Note: the PDK is modified. The flow below ran on IHP SG13G2 with a modified .lib file, in which the cells' delays, pin capacitances and power were randomly rescaled. The results are therefore not those of the original IHP SG13G2. The other PDK files (.lef, .gds, wire RC) are unchanged.

## src/rtl/cache_fill_ctrl.sv

```systemverilog
// Miss-handling and replacement controller for a set-associative cache.
// Accepts lookups in IDLE, answers hits in one cycle, and on a miss picks a
// victim (first invalid way, else true-LRU), runs a fill handshake with
// memory and marks the filled line valid through the valid-array write port.
module cache_fill_ctrl #(
    parameter int WAYS       = 4,
    parameter int TOTAL_SIZE = 16,
    localparam int SETS      = TOTAL_SIZE / WAYS,
    localparam int IW        = $clog2(SETS),
    localparam int WW        = $clog2(WAYS)
) (
    input  logic          clk,
    input  logic          rst,
    input  logic          req_valid,
    input  logic [IW-1:0] req_index,
    output logic          req_ready,
    input  logic          hit,
    input  logic [WW-1:0] hit_way,
    input  logic          valid_in [0:WAYS-1],
    output logic          valid_we,
    output logic [WW-1:0] valid_way,
    output logic [IW-1:0] valid_index,
    output logic          mem_req,
    output logic [WW-1:0] mem_way,
    output logic [IW-1:0] mem_index,
    input  logic          mem_ack,
    output logic          resp_valid,
    output logic          resp_hit,
    output logic [WW-1:0] resp_way
);

    localparam logic [1:0] ST_IDLE  = 2'd0;
    localparam logic [1:0] ST_FILL  = 2'd1;
    localparam logic [1:0] ST_WRITE = 2'd2;

    logic [1:0]    state_reg;
    logic [IW-1:0] index_reg;
    logic [WW-1:0] victim_reg;
    logic          resp_valid_reg;
    logic          resp_hit_reg;
    logic [WW-1:0] resp_way_reg;

    // Per-set age table: 0 = MRU, WAYS-1 = LRU; each set holds a permutation.
    logic [WW-1:0] age_reg [SETS][WAYS];

    logic [WAYS-1:0] invalid_mask;
    logic            eff_hit;
    logic            accept;
    logic [WW-1:0]   victim_next;
    logic            touch_en;
    logic [IW-1:0]   touch_set;
    logic [WW-1:0]   touch_way;
    logic [WW-1:0]   touch_age;

    genvar gi;
    generate
        for (gi = 0; gi < WAYS; gi++) begin : g_inv
            assign invalid_mask[gi] = ~valid_in[gi];
        end
    endgenerate

    // A tag match on an invalid way is not a real hit.
    assign eff_hit = hit && valid_in[hit_way];
    assign accept  = (state_reg == ST_IDLE) && req_valid;

    // Victim choice: lowest-numbered invalid way, otherwise the LRU way.
    always_comb begin
        logic [WW-1:0] inv_way;
        logic [WW-1:0] lru_way;
        inv_way = '0;
        lru_way = '0;
        for (int w = WAYS - 1; w >= 0; w--) begin
            if (invalid_mask[w]) inv_way = WW'(w);
        end
        for (int w = 0; w < WAYS; w++) begin
            if (age_reg[req_index][w] == WW'(WAYS - 1)) lru_way = WW'(w);
        end
        victim_next = (|invalid_mask) ? inv_way : lru_way;
    end

    // At most one LRU touch per cycle: an IDLE hit or the WRITE of a fill.
    always_comb begin
        touch_en  = (accept && eff_hit) || (state_reg == ST_WRITE);
        touch_set = (state_reg == ST_WRITE) ? index_reg  : req_index;
        touch_way = (state_reg == ST_WRITE) ? victim_reg : hit_way;
        touch_age = age_reg[touch_set][touch_way];
    end

    // LRU ages: touched way becomes MRU, younger ways age by one.
    always_ff @(posedge clk) begin
        if (rst) begin
            for (int s = 0; s < SETS; s++) begin
                for (int w = 0; w < WAYS; w++) begin
                    age_reg[s][w] <= WW'(w);
                end
            end
        end else if (touch_en) begin
            for (int w = 0; w < WAYS; w++) begin
                if (WW'(w) == touch_way) begin
                    age_reg[touch_set][w] <= '0;
                end else if (age_reg[touch_set][w] < touch_age) begin
                    age_reg[touch_set][w] <= age_reg[touch_set][w] + 1'b1;
                end
            end
        end
    end

    // Control FSM plus the registered response.
    always_ff @(posedge clk) begin
        if (rst) begin
            state_reg      <= ST_IDLE;
            index_reg      <= '0;
            victim_reg     <= '0;
            resp_valid_reg <= 1'b0;
            resp_hit_reg   <= 1'b0;
            resp_way_reg   <= '0;
        end else begin
            resp_valid_reg <= 1'b0;
            case (state_reg)
                ST_IDLE: begin
                    if (req_valid) begin
                        if (eff_hit) begin
                            resp_valid_reg <= 1'b1;
                            resp_hit_reg   <= 1'b1;
                            resp_way_reg   <= hit_way;
                        end else begin
                            index_reg  <= req_index;
                            victim_reg <= victim_next;
                            state_reg  <= ST_FILL;
                        end
                    end
                end
                ST_FILL: begin
                    if (mem_ack) state_reg <= ST_WRITE;
                end
                ST_WRITE: begin
                    state_reg      <= ST_IDLE;
                    resp_valid_reg <= 1'b1;
                    resp_hit_reg   <= 1'b0;
                    resp_way_reg   <= victim_reg;
                end
                default: state_reg <= ST_IDLE;
            endcase
        end
    end

    assign req_ready   = (state_reg == ST_IDLE);
    assign mem_req     = (state_reg == ST_FILL);
    assign mem_way     = victim_reg;
    assign mem_index   = index_reg;
    assign valid_we    = (state_reg == ST_WRITE);
    assign valid_way   = victim_reg;
    assign valid_index = (state_reg == ST_IDLE) ? req_index : index_reg;
    assign resp_valid  = resp_valid_reg;
    assign resp_hit    = resp_hit_reg;
    assign resp_way    = resp_way_reg;

endmodule

```

## config.mk

```make
export PLATFORM = ihp-sg13g2
export DESIGN_NAME = cache_fill_ctrl
export DESIGN_NICKNAME = d
export VERILOG_FILES = /design/src/rtl/cache_fill_ctrl.sv
export SDC_FILE = /design/constraint.sdc
export NUM_CORES = 1
export LEC_CHECK = 0
export BUFFER_PORTS_ARGS = -buffer_cell sg13g2_buf_1
export CORE_MARGIN = 25
export CORE_UTILIZATION = 45
export CTS_CLUSTER_DIAMETER = 200
export DETAILED_ROUTE_END_ITERATION = 10
export GPL_TIMING_DRIVEN = 0
export LIB_FILES = /design/modified/sg13g2_stdcell_typ_1p20V_25C.lib
export PLACE_DENSITY = 0.62
export SYNTH_ARGS = -nofsm -noshare
export SYNTH_HDL_FRONTEND = slang
export SYNTH_SLANG_ARGS = --single-unit
```

## constraint.sdc

```tcl
create_clock -name clk -period 3.2 [get_ports clk]
set_input_delay 0.64 -clock clk [delete_from_list [all_inputs] [get_ports clk]]
set_output_delay 0.64 -clock clk [all_outputs]
set_load 0.03 [all_outputs]
```

## ihp-sg13g2_excerpts/config.mk

```make
# From ihp-sg13g2/config.mk (excerpt)
# The design's config.mk overrides what is set with ?=.
export DONT_USE_CELLS += \
sg13g2_lgcp_1 \
sg13g2_sighold \
sg13g2_slgcp_1 \
sg13g2_dfrbp_2
export MIN_ROUTING_LAYER    ?= Metal2
export MAX_ROUTING_LAYER    ?= Metal5
```

## ihp-sg13g2_excerpts/tech.lef

```lef
# From ihp-sg13g2/lef/sg13g2_tech.lef (excerpt)
LAYER Metal1
  TYPE ROUTING ;
  DIRECTION HORIZONTAL ;
  PITCH 0.42 ;
  WIDTH 0.16 ;
END Metal1
LAYER Metal2
  TYPE ROUTING ;
  DIRECTION VERTICAL ;
  PITCH 0.48 ;
  WIDTH 0.20 ;
END Metal2
LAYER Metal3
  TYPE ROUTING ;
  DIRECTION HORIZONTAL ;
  PITCH 0.42 ;
  WIDTH 0.20 ;
END Metal3
LAYER Metal4
  TYPE ROUTING ;
  DIRECTION VERTICAL ;
  PITCH 0.48 ;
  WIDTH 0.20 ;
END Metal4
LAYER Metal5
  TYPE ROUTING ;
  DIRECTION HORIZONTAL ;
  PITCH 0.42 ;
  WIDTH 0.20 ;
END Metal5
# From ihp-sg13g2/lef/sg13g2_stdcell.lef (excerpt)
SITE CoreSite
  CLASS CORE ;
  SIZE 0.48 BY 3.78 ;
END CoreSite
```

## ihp-sg13g2_excerpts/setRC.tcl

```tcl
# From ihp-sg13g2/setRC.tcl (excerpt)
# Resistance in kohm and capacitance in pF, per um of wire. Final timing uses extracted values instead.
set_layer_rc -layer Metal2 -resistance 2.53519E-03 -capacitance 1.69121E-04
set_layer_rc -layer Metal3 -resistance 1.54329E-03 -capacitance 1.82832E-04
set_layer_rc -layer Metal4 -resistance 6.31424E-04 -capacitance 1.66454E-04
set_layer_rc -layer Metal5 -resistance 6.84051E-04 -capacitance 8.57431E-05
set_wire_rc -signal -resistance 2.07259E-03 -capacitance 1.73072E-04
set_wire_rc -clock -resistance 2.48603E-03 -capacitance 1.44812E-04
```

## ihp-sg13g2_excerpts/modified/cells.lib

```liberty
/* Modified .lib (not the original IHP SG13G2 values) */
/* Excerpt of the modified library that the flow read. It holds, for a selection of cell families,
   the type with the most total area after synthesis of the first run. It also covers part of the
   worst setup path after synthesis of the first run. Some of that path's arcs have their delay
   table, with only the index points near the path's slews and loads. Of an arc's conditions, only
   those that set its delay on the path are kept. The other tables are samples, cut to their first
   index points. Everything else is left out. */
/* /design/modified/sg13g2_stdcell_typ_1p20V_25C.lib (modified) */
library (sg13g2_stdcell_typ_1p20V_25C) {
  delay_model : table_lookup;
  capacitive_load_unit (1,pf);
  leakage_power_unit : "1pW";
  time_unit : "1ns";
  voltage_unit : "1V";
  input_threshold_pct_fall : 50;
  input_threshold_pct_rise : 50;
  nom_voltage : 1.2;
  output_threshold_pct_fall : 50;
  output_threshold_pct_rise : 50;
  slew_lower_threshold_pct_fall : 20;
  slew_lower_threshold_pct_rise : 20;
  slew_upper_threshold_pct_fall : 80;
  slew_upper_threshold_pct_rise : 80;
  power_lut_template (POWER_7x7ds1) {
    variable_1 : input_transition_time;
    variable_2 : total_output_net_capacitance;
  }
  lu_table_template (TIMING_DELAY_7x7ds1) {
    variable_1 : input_net_transition;
    variable_2 : total_output_net_capacitance;
  }
  power_lut_template (passive_POWER_7x1ds1) {
    variable_1 : input_transition_time;
  }
  cell (sg13g2_a21oi_1) {
    area : 9.072;
    cell_leakage_power : 153.399;
    pin (Y) {
      direction : "output";
      function : "!((A1*A2)+B1)";
      max_capacitance : 0.3;
      internal_power () {
        related_pin : "B1";
        rise_power (POWER_7x7ds1) {
          index_1 ("0.0186, 0.0966, 0.174");
          index_2 ("0.001, 0.0234");
          values ( \
            "0.00328512, 0.00394057", \
            "0.00319805, 0.00357601", \
            "0.00342363, 0.00346388" \
          );
        }
      }
    }
    pin (A1) {
      direction : "input";
      capacitance : 0.0039181;
    }
    pin (A2) {
      direction : "input";
      capacitance : 0.00396434;
    }
    pin (B1) {
      direction : "input";
      capacitance : 0.00374178;
    }
  }
  cell (sg13g2_a221oi_1) {
    area : 14.5152;
    pin (Y) {
      direction : "output";
      function : "!((A1*A2)+(B1*B2)+C1)";
      max_capacitance : 0.3;
      timing () {
        related_pin : "A2";
        timing_sense : negative_unate;
        timing_type : combinational;
        when : "(A1 * B1 * !B2 * !C1)";
        cell_rise (TIMING_DELAY_7x7ds1) {
          index_1 ("0.0186, 0.0966");
          index_2 ("0.001, 0.0234");
          values ( \
            "0.128111, 0.343741", \
            "0.160799, 0.377787" \
          );
        }
      }
    }
    pin (A1) {
      direction : "input";
      capacitance : 0.00385652;
    }
    pin (A2) {
      direction : "input";
      capacitance : 0.00390321;
    }
    pin (B1) {
      direction : "input";
      capacitance : 0.00380189;
    }
    pin (B2) {
      direction : "input";
      capacitance : 0.00392677;
    }
    pin (C1) {
      direction : "input";
      capacitance : 0.00371267;
    }
  }
  cell (sg13g2_and2_1) {
    area : 9.072;
    cell_leakage_power : 101.831;
    pin (X) {
      direction : "output";
      function : "(A*B)";
      max_capacitance : 0.3;
      timing () {
        related_pin : "B";
        timing_sense : positive_unate;
        timing_type : combinational;
        cell_rise (TIMING_DELAY_7x7ds1) {
          index_1 ("0.0186, 0.0966");
          index_2 ("0.001, 0.0234");
          values ( \
            "0.0843286, 0.166251", \
            "0.121121, 0.203983" \
          );
        }
      }
    }
    pin (A) {
      direction : "input";
      capacitance : 0.00221203;
    }
    pin (B) {
      direction : "input";
      capacitance : 0.00220642;
    }
  }
  cell (sg13g2_buf_1) {
    area : 7.2576;
    cell_leakage_power : 99.2853;
    pin (X) {
      direction : "output";
      function : "A";
      max_capacitance : 0.3;
    }
    pin (A) {
      direction : "input";
      capacitance : 0.00228602;
    }
  }
  cell (sg13g2_buf_2) {
    area : 9.072;
    pin (X) {
      direction : "output";
      function : "A";
      max_capacitance : 0.6;
      timing () {
        related_pin : "A";
        timing_sense : positive_unate;
        timing_type : combinational;
        cell_rise (TIMING_DELAY_7x7ds1) {
          index_1 ("0.0186, 0.0966");
          index_2 ("0.001, 0.0468");
          values ( \
            "0.0470974, 0.10601", \
            "0.0785471, 0.138367" \
          );
        }
      }
    }
    pin (A) {
      direction : "input";
      capacitance : 0.00264545;
    }
  }
  cell (sg13g2_dfrbpq_1) {
    area : 48.9888;
    cell_leakage_power : 347.151;
    pin (Q) {
      direction : "output";
      function : "IQ";
      max_capacitance : 0.3;
      timing () {
        related_pin : "CLK";
        timing_sense : non_unate;
        timing_type : rising_edge;
        cell_rise (TIMING_DELAY_7x7ds1) {
          index_1 ("0.0186, 0.0966, 0.174");
          index_2 ("0.001, 0.0234");
          values ( \
            "0.134428, 0.190538", \
            "0.166739, 0.223344", \
            "0.188815, 0.245315" \
          );
        }
      }
    }
    pin (CLK) {
      direction : "input";
      capacitance : 0.0025758;
      internal_power () {
        rise_power (passive_POWER_7x1ds1) {
          index_1 ("0.0186, 0.0966");
          values ( \
            "0.0173435, 0.016737" \
          );
        }
      }
    }
    pin (D) {
      direction : "input";
      capacitance : 0.00132025;
    }
    pin (RESET_B) {
      direction : "input";
      capacitance : 0.00473059;
    }
    ff (IQ,IQN) {
      clear : "RESET_B'";
      clocked_on : "CLK";
      next_state : "D";
    }
  }
  cell (sg13g2_inv_1) {
    area : 5.4432;
    cell_leakage_power : 65.5233;
    pin (Y) {
      direction : "output";
      function : "!(A)";
      max_capacitance : 0.3;
      timing () {
        related_pin : "A";
        timing_sense : negative_unate;
        timing_type : combinational;
        cell_rise (TIMING_DELAY_7x7ds1) {
          index_1 ("0.0186, 0.0966, 0.174");
          index_2 ("0.001, 0.0234, 0.039");
          values ( \
            "0.0183026, 0.0755582, 0.114042", \
            "0.0354517, 0.113367, 0.153384", \
            "0.0440188, 0.143317, 0.188001" \
          );
        }
      }
    }
    pin (A) {
      direction : "input";
      capacitance : 0.00364166;
    }
  }
  cell (sg13g2_mux4_1) {
    area : 38.1024;
    cell_leakage_power : 395.229;
    pin (X) {
      direction : "output";
      function : "(A0*(!S0*!S1))+(A1*(S0*!S1))+(A2*(!S0*S1))+(A3*(S0*S1))";
      max_capacitance : 0.3;
      timing () {
        related_pin : "A0";
        timing_sense : positive_unate;
        timing_type : combinational;
        cell_rise (TIMING_DELAY_7x7ds1) {
          index_1 ("0.0186, 0.0966");
          index_2 ("0.001, 0.0234, 0.039");
          values ( \
            "0.109994, 0.17374, 0.209714", \
            "0.136357, 0.20021, 0.236198" \
          );
        }
      }
      internal_power () {
        related_pin : "S1";
        rise_power (POWER_7x7ds1) {
          index_1 ("0.0186, 0.0966");
          index_2 ("0.001, 0.0234, 0.039");
          values ( \
            "0.00840321, 0.00874131, 0.00879295", \
            "0.00873475, 0.00914427, 0.00917116" \
          );
        }
      }
    }
    pin (A0) {
      direction : "input";
      capacitance : 0.00275458;
    }
    pin (A1) {
      direction : "input";
      capacitance : 0.00273214;
    }
    pin (A2) {
      direction : "input";
      capacitance : 0.00275324;
    }
    pin (A3) {
      direction : "input";
      capacitance : 0.00281438;
    }
    pin (S0) {
      direction : "input";
      capacitance : 0.00816629;
    }
    pin (S1) {
      direction : "input";
      capacitance : 0.00496787;
    }
  }
  cell (sg13g2_nand2_1) {
    area : 7.2576;
    cell_leakage_power : 82.0581;
    pin (Y) {
      direction : "output";
      function : "!(A*B)";
      max_capacitance : 0.3;
    }
    pin (A) {
      direction : "input";
      capacitance : 0.00256848;
    }
    pin (B) {
      direction : "input";
      capacitance : 0.00265053;
    }
  }
  cell (sg13g2_nand2b_1) {
    area : 9.072;
    pin (Y) {
      direction : "output";
      function : "!(!A_N*B)";
      max_capacitance : 0.3;
      timing () {
        related_pin : "A_N";
        timing_sense : positive_unate;
        timing_type : combinational;
        cell_fall (TIMING_DELAY_7x7ds1) {
          index_1 ("0.0186, 0.0966");
          index_2 ("0.001, 0.0234");
          values ( \
            "0.0645298, 0.163447", \
            "0.0977038, 0.197232" \
          );
        }
      }
    }
    pin (A_N) {
      direction : "input";
      capacitance : 0.00199554;
    }
    pin (B) {
      direction : "input";
      capacitance : 0.00269258;
    }
  }
  cell (sg13g2_nor2_1) {
    area : 7.2576;
    cell_leakage_power : 105.313;
    pin (Y) {
      direction : "output";
      function : "!(A+B)";
      max_capacitance : 0.3;
      timing () {
        related_pin : "A";
        timing_sense : negative_unate;
        timing_type : combinational;
        cell_fall (TIMING_DELAY_7x7ds1) {
          index_1 ("0.0186, 0.0966, 0.174");
          index_2 ("0.001, 0.0234");
          values ( \
            "0.0201176, 0.0613276", \
            "0.0411494, 0.0985976", \
            "0.0532103, 0.126916" \
          );
        }
      }
    }
    pin (A) {
      direction : "input";
      capacitance : 0.00279743;
    }
    pin (B) {
      direction : "input";
      capacitance : 0.00268554;
    }
  }
  cell (sg13g2_o21ai_1) {
    area : 9.072;
    cell_leakage_power : 157.034;
    pin (Y) {
      direction : "output";
      function : "!((A1+A2)*B1)";
      max_capacitance : 0.3;
      timing () {
        related_pin : "A2";
        timing_sense : negative_unate;
        timing_type : combinational;
        cell_rise (TIMING_DELAY_7x7ds1) {
          index_1 ("0.0186, 0.0966, 0.174");
          index_2 ("0.001, 0.0234");
          values ( \
            "0.0701806, 0.259637", \
            "0.105477, 0.30239", \
            "0.13025, 0.344154" \
          );
        }
      }
    }
    pin (A1) {
      direction : "input";
      capacitance : 0.00360756;
    }
    pin (A2) {
      direction : "input";
      capacitance : 0.00357444;
    }
    pin (B1) {
      direction : "input";
      capacitance : 0.0034343;
    }
  }
  cell (sg13g2_or2_1) {
    area : 9.072;
    cell_leakage_power : 98.8097;
    pin (X) {
      direction : "output";
      function : "(A+B)";
      max_capacitance : 0.3;
      timing () {
        related_pin : "A";
        timing_sense : positive_unate;
        timing_type : combinational;
        cell_rise (TIMING_DELAY_7x7ds1) {
          index_1 ("0.0186, 0.0966");
          index_2 ("0.001, 0.0234");
          values ( \
            "0.049039, 0.106437", \
            "0.0813714, 0.139224" \
          );
        }
      }
    }
    pin (A) {
      direction : "input";
      capacitance : 0.00286375;
    }
    pin (B) {
      direction : "input";
      capacitance : 0.00266466;
    }
  }
  cell (sg13g2_tiehi) {
    area : 7.2576;
    cell_leakage_power : 42.3883;
    pin (L_HI) {
      direction : "output";
      function : "1";
    }
  }
}
```

Results with the modified .lib:
### The excerpt's cells in the synthesized netlist of the first run

Cells by type:

| cell | number | total area (µm²) |
|---|---|---|
| dfrbpq_1 | 42 | 2057.5 |
| mux4_1 | 14 | 533.4 |
| a21oi_1 | 46 | 417.3 |
| nand2_1 | 46 | 333.8 |
| nor2_1 | 42 | 304.8 |
| inv_1 | 49 | 266.7 |
| o21ai_1 | 28 | 254.0 |
| a221oi_1 | 17 | 246.8 |
| buf_1 | 24 | 174.2 |
| nand2b_1 | 8 | 72.6 |
| buf_2 | 7 | 63.5 |
| and2_1 | 4 | 36.3 |
| or2_1 | 2 | 18.1 |
| tiehi | 1 | 7.3 |
| types not in the excerpt (15) | 87 | 1075.4 |
| total | 417 | 5861.8 |

### Cell delays on the worst setup path before layout of the first run

No wires, ideal clock.

| launch | value |
|---|---|
| path kind | input port to flip-flop |
| input arrival | 0.6400 ns |

Arcs:

| cell | timing arc | transitions | slew at the input (ns) | fanout | output load (pF) | cell delay (ns) | arrival at the output (ns) |
|---|---|---|---|---|---|---|---|
| buf_1 | A -> X | fall -> fall | 0.0000 | 10 | 0.0282 | 0.0928 | 0.7328 |
| nand2b_1 | A_N -> Y | fall -> fall | 0.0790 | 2 | 0.0073 | 0.1183 | 0.8512 |
| a21oi_1 | A1 -> Y | fall -> rise | 0.0608 | 2 | 0.0055 | 0.0952 | 0.9464 |
| nor2_1 | A -> Y | rise -> fall | 0.0944 | 1 | 0.0038 | 0.0478 | 0.9942 |
| a221oi_1 | A2 -> Y | fall -> rise | 0.0301 | 4 | 0.0158 | 0.2751 | 1.2693 |
| a221oi_1 | A2 -> Y | rise -> fall | 0.2846 | 3 | 0.0087 | 0.1963 | 1.4656 |
| o21ai_1 | A2 -> Y | fall -> rise | 0.1394 | 1 | 0.0022 | 0.1307 | 1.5963 |
| and2_1 | B -> X | rise -> rise | 0.0937 | 1 | 0.0027 | 0.1260 | 1.7223 |
| buf_2 | A -> X | rise -> rise | 0.0320 | 4 | 0.0143 | 0.0696 | 1.7920 |
| a21o_1 | A2 -> X | rise -> rise | 0.0346 | 1 | 0.0013 | 0.0999 | 1.8919 |

| at the end point | value |
|---|---|
| data arrival time | 1.8919 ns |
| required time | 3.0987 ns |
| slack | 1.2068 ns |

Results with the modified .lib:
==> results of run 1 <==
[metal layers]
layer | up-vias | part of all wire (%) | track usage [%]
Metal1 | 1656 | - | -
Metal2 | 1589 | 45 | 17.3
Metal3 | 161 | 45 | 11.4
Metal4 | 7 | 8.9 | 0.835
Metal5 | - | 0.42 | 0
[power breakdown]
part	switching (uW)	internal [uW]	total, uW
Combinational	137	95.8	233
Sequential	9.58	1110	1120
Clock	123	171	294
[tightest hold or removal path, delay by kind of cell (launching register included)]
family           cells  cell delay (ps)
DFF                  1              150
and+or+nand+nor      2               80
[cells in the mapped netlist, drive strengths merged]
master	number	area share [%]
and3	1	0.22
nor2b	3	0.46
a21o	18	3.9
nand4	1	0.19
and2	4	0.62
inv	49	4.6
buf	35	5.4
tiehi	1	0.12
nand2	46	5.7
nand2b	9	1.5
or2	2	0.31
nand3b	2	0.43
dfrbpq	42	35
o21ai	28	4.3
nor2	42	5.2
a221oi	17	4.2
nor4	6	1.3
a22oi	15	2.8
mux2	12	3.7
nor3	11	1.7
a21oi	47	7.4
nand3	12	1.9
mux4	14	9.1
[path summary, 6_finish.rpt]
kind | startpoint | end | cells after the start
setup / recovery | state_reg[0] | age_reg[1][5] | 13
setup reg to reg | state_reg[0] | age_reg[1][5] | 13
hold reg to reg | resp_hit | resp_hit | 2
hold / removal | resp_hit | resp_hit | 2
[logic make-up (layout without fill, tap and decap cells)]
group,count (synthesis),after routing,share of synthesized area [%]
flip-flops,42,42,35.1
multiplexers,26,26,12.8
AND/OR/NAND/NOR,139,139,19.5
other,1,42,0.124
buffers and inverters,84,143,9.91
AO/OA/AOI/OAI,125,125,22.6
[layout make-up]
class,count,area (um^2),share of cell area (%)
inverters,49,267,4.00
tie cells,42,305,4.57
flip-flops and latches,42,2060,30.9
repair buffers,44,319,4.79
clock buffers,15,185,2.78
plain buffers,35,314,4.71
multi-input cells,290,3220,48.3
[through the flow]
step / hold slack, ps / utilization, % / power [uW] / setup WS, ps
detailed placement: 246 / 52.2 / 1360 / 506
global route: 267 / 53.7 / 1700 / 503
floorplan: 257 / - / 1290 / 1210
CTS: 255 / 53.7 / 1650 / 672
global placement: 245 / 51.2 / 1350 / 846
finish: 254 / 53.7 / 1650 / 653
[layout by cell type (no fill, tap or decap), drive strengths merged]
master  Yosys  routed
mux2       12      12
nand4       1       1
nor4        6       6
nor2b       3       3
mux4       14      14
and2        4       4
nand3      12      12
nor3       11      11
buf        35      94
a21oi      47      47
dfrbpq     42      42
nand2b      9       9
a221oi     17      17
a21o       18      18
a22oi      15      15
nor2       42      42
or2         2       2
and3        1       1
tiehi       1      42
inv        49      49
nand2      46      46
nand3b      2       2
o21ai      28      28
==> Flow_metrics.wiki, run 1 <==
{| class="wikitable"
! Metric !! Value
|-
| Worst Setup End Kind || register
|-
| Well-Tap Cells || 0
|-
| Worst relative slew slack || 80.6%
|-
| Clock latency on the worst-skew pair || 190 ps
|-
| Biggest cell delay along the critical path || 320 ps
|-
| P_leak || 0.298 uW
|-
| Endpoint required time on the critical path || 3260 ps
|-
| Die Outline Area || 26900 um^2
|-
| Routed WL || 13900 um
|-
| Result of the run || finished, final reports clean
|-
| Fin Clk Skew || a little over 5 ps
|-
| Worst Setup Path Type || register to register
|-
| Area after DPL || 6480 um^2
|-
| Number of flip-flops in the largest register || 32
|-
| Height of the chip || 164 um
|-
| Total core area || ~12000 um^2
|-
| CTS root buf || buf_4
|-
| Number of slew-limit violations in the final report || 0
|-
| Cells after synthesis || 417
|-
| H-tree levels || 3
|-
| CTS tree || done
|-
| Drt drc || 0
|-
| Cell Chain, Critical Path || nand2b_2 -> buf_8 -> buf_1 -> mux2_1 -> buf_8 -> buf_1 -> mux4_1 -> a221oi_1 -> a22oi_1 -> buf_2 -> nor2_1 -> nand2_1 -> o21ai_1
|-
| Metal4 WL || 1240 um
|-
| Share of the cycle needed by the critical path after routing || between 70% and 80%
|-
| Peak clock frequency supported by timing || 393 MHz
|-
| Diode count || 0
|-
| Overall via count from detail_route || 3413
|-
| Number of global-route vias before repair || between 3k and 4k
|-
| Hold buffer count at cts || 0
|-
| Number of hold violations in the final report || 0
|-
| Length of routed wiring on Metal2 || 6310 um
|-
| Top-level I/O count || 28
|-
| Detailed Place HPWL || 11200 um
|-
| Nature of the critical path startpoint || register
|-
| Classification of the worst-slack hold path || register to register
|-
| Worst supply voltage drop on vdd || 2130 uV
|-
| Antenna-violating nets left || 0
|-
| CTS sink cnt || 42
|-
| Number of iterations in the first detailed-routing pass || 4
|-
| Starting density of the core || 47.2%
|-
| Power per Cell Area || between 200 and 250 nW/um^2
|-
| Post-CTS setup buffer count || 0
|-
| Antenna violations before repair || 0
|-
| CP delay by family, top || buffers and inverters
|-
| Final #Nets || 526
|-
| Std cell rows || 29
|-
| Slew of the pin with the lowest slew margin || 487 ps
|-
| Area growth from synthesis to layout || 13.7%
|-
| Worst EP arrival || 2610 ps
|-
| Area of the mapped netlist || 5860 um^2
|-
| Register bit count reported by yosys || 42
|-
| Fraction of final layout cells with drive strength greater than 1 || 5.61%
|-
| Vias per inst || 6.60
|-
| Post-synthesis area per instance || 14.1 um^2
|-
| Buffer levels on the longest clock path || 2
|-
| Port Buffer Count || 27
|-
| Average wire per cell in the routed design || ~27 um
|-
| Max-fanout violation count || 0
|-
| Final instance count without filler cells || 517
|-
| Clock buffer count from CTS || 9
|-
| Cell area after layout || approximately 6700 um^2
|-
| RSZ-0062 raised after global routing || false
|-
| Overall track demand over capacity in global routing || around 7.2%
|-
| Sequential cell area fraction in the yosys report || 35.1%
|-
| Fill cells || 721
|-
| Cell count after placement || 502
|-
| Number of DRC markers after the initial detailed-route iteration || 351
|-
| Number of library cell types mapped by synthesis || 29
|-
| Final Wtd Congestion || 0.537
|-
| Number of violations of the max-capacitance limit || 0
|-
| Buffer and inverter count on the worst path || 5
|-
| Clock input transition at the sequential cells of the worst setup and hold paths || 40 ps
|-
| Final min period || 2550 ps
|-
| Die width || around 160 um
|-
| Setup violators final || 0
|-
| Maximum number of pins on one net before global-route repair || 9
|-
| CTS resizes || 0
|-
| Worst reg2reg setup slack || 650 ps
|-
| Overflow left after global routing || 0
|-
| Critical path fanouts, max || 8
|-
| Global-route wire length before repair || 21800 um
|-
| Metal3 Wirelength || approximately 6300 um
|-
| Fin Setup TNS || 0 ps
|-
| Slowest stage cell, crit path || mux4_1
|-
| Yosys synthesis warning count || 1
|}
No activity file was read; power rests on OpenSTA's default activity.
==> run 2, diff against run 1 <==
Clock period 3.2 ns to 2.49 ns, I/O delays scaled along.
Results with the modified .lib:
==> Flow_metrics.wiki, run 2 (same netlist as run 1, synthesis figures left out) <==
{| class="wikitable"
! Metric !! Value
|-
| Number of iterations in the first detailed-routing pass || 4
|-
| Total area of multi-input combinational cells || 3220 um^2
|-
| Power per Cell Area || 317 nW/um^2
|-
| Setup violators final || 0
|-
| Post-layout worst setup margin || 137 ps
|-
| Overflow left after global routing || 0
|-
| Final Wtd Congestion || 0.537
|-
| Power share of the sequential group || 68.0%
|-
| Final min period || roughly 2400 ps
|-
| Final #Nets || approximately 530
|-
| Port Buffer Count || 27
|-
| Power share of the combinational group || approximately 14%
|-
| Total core area || around 12000 um^2
|-
| Std cell rows || 29
|-
| Number of global-route vias before repair || 3321
|-
| Worst EP arrival || around 2400 ps
|-
| Area growth from synthesis to layout || 13.9%
|-
| Antenna violations before repair || 0
|-
| Drt drc || 0
|-
| Slowest stage cell, crit path || a221oi_1
|-
| Pre-CTS setup slack || -61.5 ps
|-
| Peak clock frequency supported by timing || 425 MHz
|-
| Clock buffer count from CTS || 9
|-
| Share of the cycle needed by the critical path after routing || 94.5%
|-
| Hold buffer count at cts || 0
|-
| Die width || 164 um
|-
| Overall via count from detail_route || 3405
|-
| Overall track demand over capacity in global routing || 7.20%
|-
| Highest-count cells in the layout ignoring fill and taps || 67 x buf_1, 49 x inv_1, 46 x nand2_1, 46 x a21oi_1
|-
| Cell Chain, Critical Path || nand2b_2 -> buf_8 -> buf_1 -> mux2_1 -> buf_8 -> buf_2 -> mux2_1 -> a221oi_1 -> a22oi_1 -> buf_4 -> o21ai_1 -> nand3_1 -> o21ai_1
|-
| Top-level I/O count || 28
|-
| Number of slew-limit violations in the final report || 0
|-
| CTS sink cnt || 42
|-
| Number of hold violations in the final report || 0
|-
| Routed WL || roughly 14000 um
|-
| Worst relative slew slack || 80.6%
|-
| Area after DPL || about 6500 um^2
|-
| Result of the run || finished, final reports clean
|-
| Sequential cell area || 2060 um^2
|-
| P_leak || 0.297 uW
|-
| Classification of the worst-slack hold path || register to register
|-
| Diode count || 0
|-
| Int Pwr || 1770 uW
|-
| Net Sw Frac || 16.4%
|-
| Clock latency on the worst-skew pair || 190 ps
|-
| Number of flip-flops in the largest register || 32
|-
| Clock power frac || 17.8%
|-
| Number of violations of the max-capacitance limit || 0
|-
| Vias per inst || 6.57
|-
| Worst supply voltage drop on vdd || 2730 uV
|-
| Worst Setup End Kind || register
|-
| Nature of the critical path startpoint || register
|-
| Maximum number of pins on one net before global-route repair || 9
|-
| Post-layout util || between 50% and 60%
|-
| Most frequent standard cell in the layout excluding fill and tap cells || buf_1
|-
| Biggest cell delay along the critical path || slightly above 400 ps
|-
| Fin Clk Skew || 6.30 ps
|-
| Buffer and inverter count on the worst path || 5
|-
| Buffer levels on the longest clock path || 2
|-
| CP delay by family, top || compound AO/OA/AOI/OAI gates
|-
| Net load switching power || 346 uW
|-
| H-tree levels || 3
|-
| Max-fanout violation count || 0
|-
| Worst Setup Path Type || register to register
|-
| Fill cells || 722
|-
| Slew of the pin with the lowest slew margin || 486 ps
|-
| Well-Tap Cells || 0
|-
| Number of DRC markers after the initial detailed-route iteration || about 380
|-
| Height of the chip || 164 um
|-
| Clock input transition at the sequential cells of the worst setup and hold paths || ~40 ps
|-
| Fraction of final layout cells with drive strength greater than 1 || 5.98%
|-
| CTS tree || done
|-
| Antenna-violating nets left || 0
|-
| Average wire per cell in the routed design || 27.0 um
|-
| Global-route wire length before repair || 21800 um
|-
| RSZ-0062 raised after global routing || false
|-
| Cell area after layout || 6680 um^2
|-
| Detailed Place HPWL || 11200 um
|-
| Die Outline Area || approximately 27000 um^2
|-
| Endpoint required time on the critical path || 2570 ps
|-
| Starting density of the core || 47.2%
|-
| Critical path fanouts, max || 8
|-
| CTS root buf || buf_4
|}
run 2: changes by cell type in the layout (fill, tap and decap cells not counted), sizes merged:
cell,before,now
buf,94,95
run 2: worst register-to-register path, stage delays in order, from the launching register on:
cell      delay (ps)
dfrbpq_1         170
nand2b_2         120
buf_8             70
buf_1            150
mux2_1           150
buf_8             70
buf_2            160
mux2_1           170
a221oi_1         410
a22oi_1          160
buf_4            110
o21ai_1          280
nand3_1          150
o21ai_1           70
run 2: what timing repair did:
action                     4_1_cts  5_1_grt
gates cloned                     0        0
pin swaps                        0        1
setup endpoints to repair        4        8
setup buffers                    0        1
resized for setup                1        0
run 2: worst paths after layout:
kind | from | endpoint | slack (ps) | cells after the start
hold reg to reg | resp_hit | resp_hit | 250 | 2
hold / removal | resp_hit | resp_hit | 250 | 2
setup / recovery | state_reg[0] | age_reg[3][7] | 140 | 13
setup reg to reg | state_reg[0] | age_reg[3][7] | 140 | 13
run 2: area by class of cell:
class / instances / area share, %
Buffer: 35 / 4.70
Multi-Input combinational cell: 290 / 48.2
Clock buffer: 15 / 2.77
Inverter: 49 / 4.00
Tie cell: 42 / 4.57
Sequential cell: 42 / 30.8
Timing Repair Buffer: 45 / 4.95
run 2: power by group through the flow:
| stage | logic (uW) | registers, uW | clock network, uW |
|---|---|---|---|
| 3_5_place_dp | 293 | 1450 | 0 |
| 6_report | 301 | 1440 | 377 |
| 2_1_floorplan | 209 | 1450 | 0 |
| 5_1_grt | 323 | 1440 | 421 |
| 3_3_place_gp | 281 | 1450 | 0 |
| 4_1_cts | 294 | 1440 | 388 |
run 2: through the flow:
stage	cells	total power [uW]	hold WS, ps	setup TNS [ps]
2_1_floorplan	458	1660	257	0
3_3_place_gp	485	1730	245	0
3_5_place_dp	502	1740	246	-261
4_1_cts	517	2120	255	0
5_1_grt	518	2180	267	0
6_report	518	2120	254	0
run 2: layer usage:
layer,vias up,global-route usage [%],part of all wire [%],wire length (um)
Metal1,1657,-,-,-
Metal2,1581,17.3,47,6500
Metal3,163,11.4,45,6350
Metal4,4,0.835,7.9,1100
Metal5,-,0,0.064,9
==> run 3, diff against run 2 <==
Settings changed: CORE_ASPECT_RATIO set to 0.8, CTS_BUF_LIST set to sg13g2_buf_16.
Results with the modified .lib:
==> Flow_metrics.wiki, run 3 (same netlist as run 1, synthesis figures left out) <==
{| class="wikitable"
! Metric !! Value
|-
| Share of the cycle needed by the critical path after routing || between 90% and 100%
|-
| Clock latency on the worst-skew pair || 140 ps
|-
| Cell area after layout || between 6000 and 7000 um^2
|-
| Fraction of final layout cells with drive strength greater than 1 || 5.02%
|-
| Final instance count without filler cells || slightly above 500
|-
| Length of routed wiring on Metal2 || between 6000 and 7000 um
|-
| Clock input transition at the sequential cells of the worst setup and hold paths || approximately 20 ps
|-
| Nature of the critical path startpoint || register
|-
| Routed WL || 14400 um
|-
| Number of slew-limit violations in the final report || 0
|-
| Number of DRC markers after the initial detailed-route iteration || 209
|-
| Slew of the pin with the lowest slew margin || approximately 460 ps
|-
| Total area of multi-input combinational cells || 3220 um^2
|-
| CTS tree || done
|-
| Hold buffer count at cts || 0
|-
| Peak clock frequency supported by timing || 430 MHz
|-
| Number of iterations in the first detailed-routing pass || 4
|-
| Detailed Place HPWL || ~11000 um
|-
| Average wire per cell in the routed design || 27.8 um
|-
| Classification of the worst-slack hold path || register to register
|-
| Sequential cell area || approximately 2100 um^2
|-
| Area growth from synthesis to layout || 18.5%
|-
| Maximum number of pins on one net before global-route repair || 9
|-
| Total power || 2630 uW
|-
| Number of violations of the max-capacitance limit || 0
|-
| CTS root buf || buf_16
|-
| Std cell rows || 26
|-
| Worst Setup Path Type || register to register
|-
| Slowest stage cell, crit path || a221oi_1
|-
| Overall track demand over capacity in global routing || roughly 7.2%
|-
| Buffer levels on the longest clock path || 2
|-
| Setup violators final || 0
|-
| Final min period || 2320 ps
|-
| Worst Setup End Kind || register
|-
| Result of the run || finished, final reports clean
|-
| Global-route wire length before repair || between 20000 and 25000 um
|-
| Drt drc || 0
|-
| Most frequent standard cell in the layout excluding fill and tap cells || buf_1
|-
| CTS sink cnt || 42
|-
| Port Buffer Count || 27
|-
| Number of hold violations in the final report || 0
|-
| Area after DPL || 6480 um^2
|-
| Max-fanout violation count || 0
|-
| Buffer and inverter count on the worst path || 5
|-
| Fill cells || 686
|-
| H-tree levels || 3
|-
| Die Outline Area || between 20000 and 30000 um^2
|-
| Final #Nets || 527
|-
| Final Wtd Congestion || 0.510
|-
| Die width || 178 um
|-
| Height of the chip || 152 um
|-
| Fin Setup TNS || 0 ps
|-
| Vias per inst || 6.33
|-
| Total core area || about 12000 um^2
|-
| Top-level I/O count || 28
|-
| Starting density of the core || 47.1%
|-
| Highest-count cells in the layout ignoring fill and taps || 66 x buf_1, 55 x inv_1, 46 x nand2_1, 46 x a21oi_1
|-
| Antenna-violating nets left || 0
|-
| Top sig layer || Metal5
|-
| Well-Tap Cells || 0
|-
| Fin Clk Skew || between 7 and 8 ps
|-
| Cell Chain, Critical Path || nand2b_2 -> buf_8 -> buf_1 -> mux2_1 -> buf_8 -> buf_2 -> mux4_1 -> a221oi_1 -> a22oi_1 -> buf_2 -> nor2_1 -> nand2_1 -> o21ai_1
|-
| Biggest cell delay along the critical path || 300 ps
|-
| Critical path fanouts, max || 8
|-
| Worst supply voltage drop on vdd || 9860 uV
|-
| Number of flip-flops in the largest register || 32
|-
| Metal4 WL || between 800 and 900 um
|-
| Metal3 Wirelength || 6760 um
|-
| Endpoint required time on the critical path || 2500 ps
|-
| Overall via count from detail_route || 3277
|-
| Diode count || 0
|-
| P_leak || roughly 0.30 uW
|-
| CP delay by family, top || compound AO/OA/AOI/OAI gates
|-
| Overflow left after global routing || 0
|-
| Power per Cell Area || between 300 and 400 nW/um^2
|-
| Clock buffer count from CTS || 9
|-
| Worst EP arrival || between 2000 and 2500 ps
|-
| Number of global-route vias before repair || 3217
|-
| RSZ-0062 raised after global routing || false
|-
| Worst relative slew slack || between 80% and 90%
|-
| Cell count after placement || 502
|-
| Antenna violations before repair || 0
|}
==> run 3: cell types whose count changed in the layout (fill, tap and decap cells not counted) <==
cell	delta
buf_16	+9
inv_1	+6
buf_4	-9
buf_8	+1
buf_2	-6
buf_1	-1
==> run 3: path summary, 6_finish.rpt <==
check / start / to / slack [ps] / depth (start not counted)
max: state_reg[0] / age_reg[0][5] / 170 / 13
min: resp_hit / resp_hit / 240 / 2
max reg2reg: state_reg[0] / age_reg[0][5] / 170 / 13
min reg2reg: resp_hit / resp_hit / 240 / 2
==> run 3: power by group <==
group	switching, uW	internal (uW)	total (uW)
logic	176	124	300
clock network	233	653	887
registers	11.9	1430	1440
==> run 3: metal layers <==
layer | vias up | global-route usage, %
Metal3 | 129 | 12.6
Metal4 | 16 | 0.146
Metal2 | 1479 | 16.5
Metal5 | - | 0.0918
Metal1 | 1653 | -
==> run 3: stage by stage <==
step                      setup slack (ps)  hold WS [ps]  utilization, %
after global routing                  41.8           267            55.8
after detailed placement              1.90           244            52.0
final                                  167           244            55.8
after CTS                             41.9           249            55.6
after global placement                 284           242            51.0
after floorplan                        639           257               -
==> run 3: area by class of cell <==
| class | instances | share of cell area [%] |
|---|---|---|
| timing repair buffer | 45 | 4.99 |
| sequential | 42 | 29.6 |
| multi-input combinational | 290 | 46.3 |
| clock buffer | 9 | 5.88 |
| inverter | 49 | 3.84 |
| buffer | 35 | 4.52 |
| tie | 42 | 4.39 |
| clock inverter | 6 | 0.470 |
==> run 3: tightest hold or removal path, cell delays in order, from the launching register on <==
cell and delay (ps):
dfrbpq_1 150, nor2_1 50, nor3_1 30
==> run 3: repair_timing <==
action	in CTS	in global routing
setup endpoints to repair	0	30
gates resized for setup	0	2
endpoints found under the hold margin	0	0
setup buffers	0	1
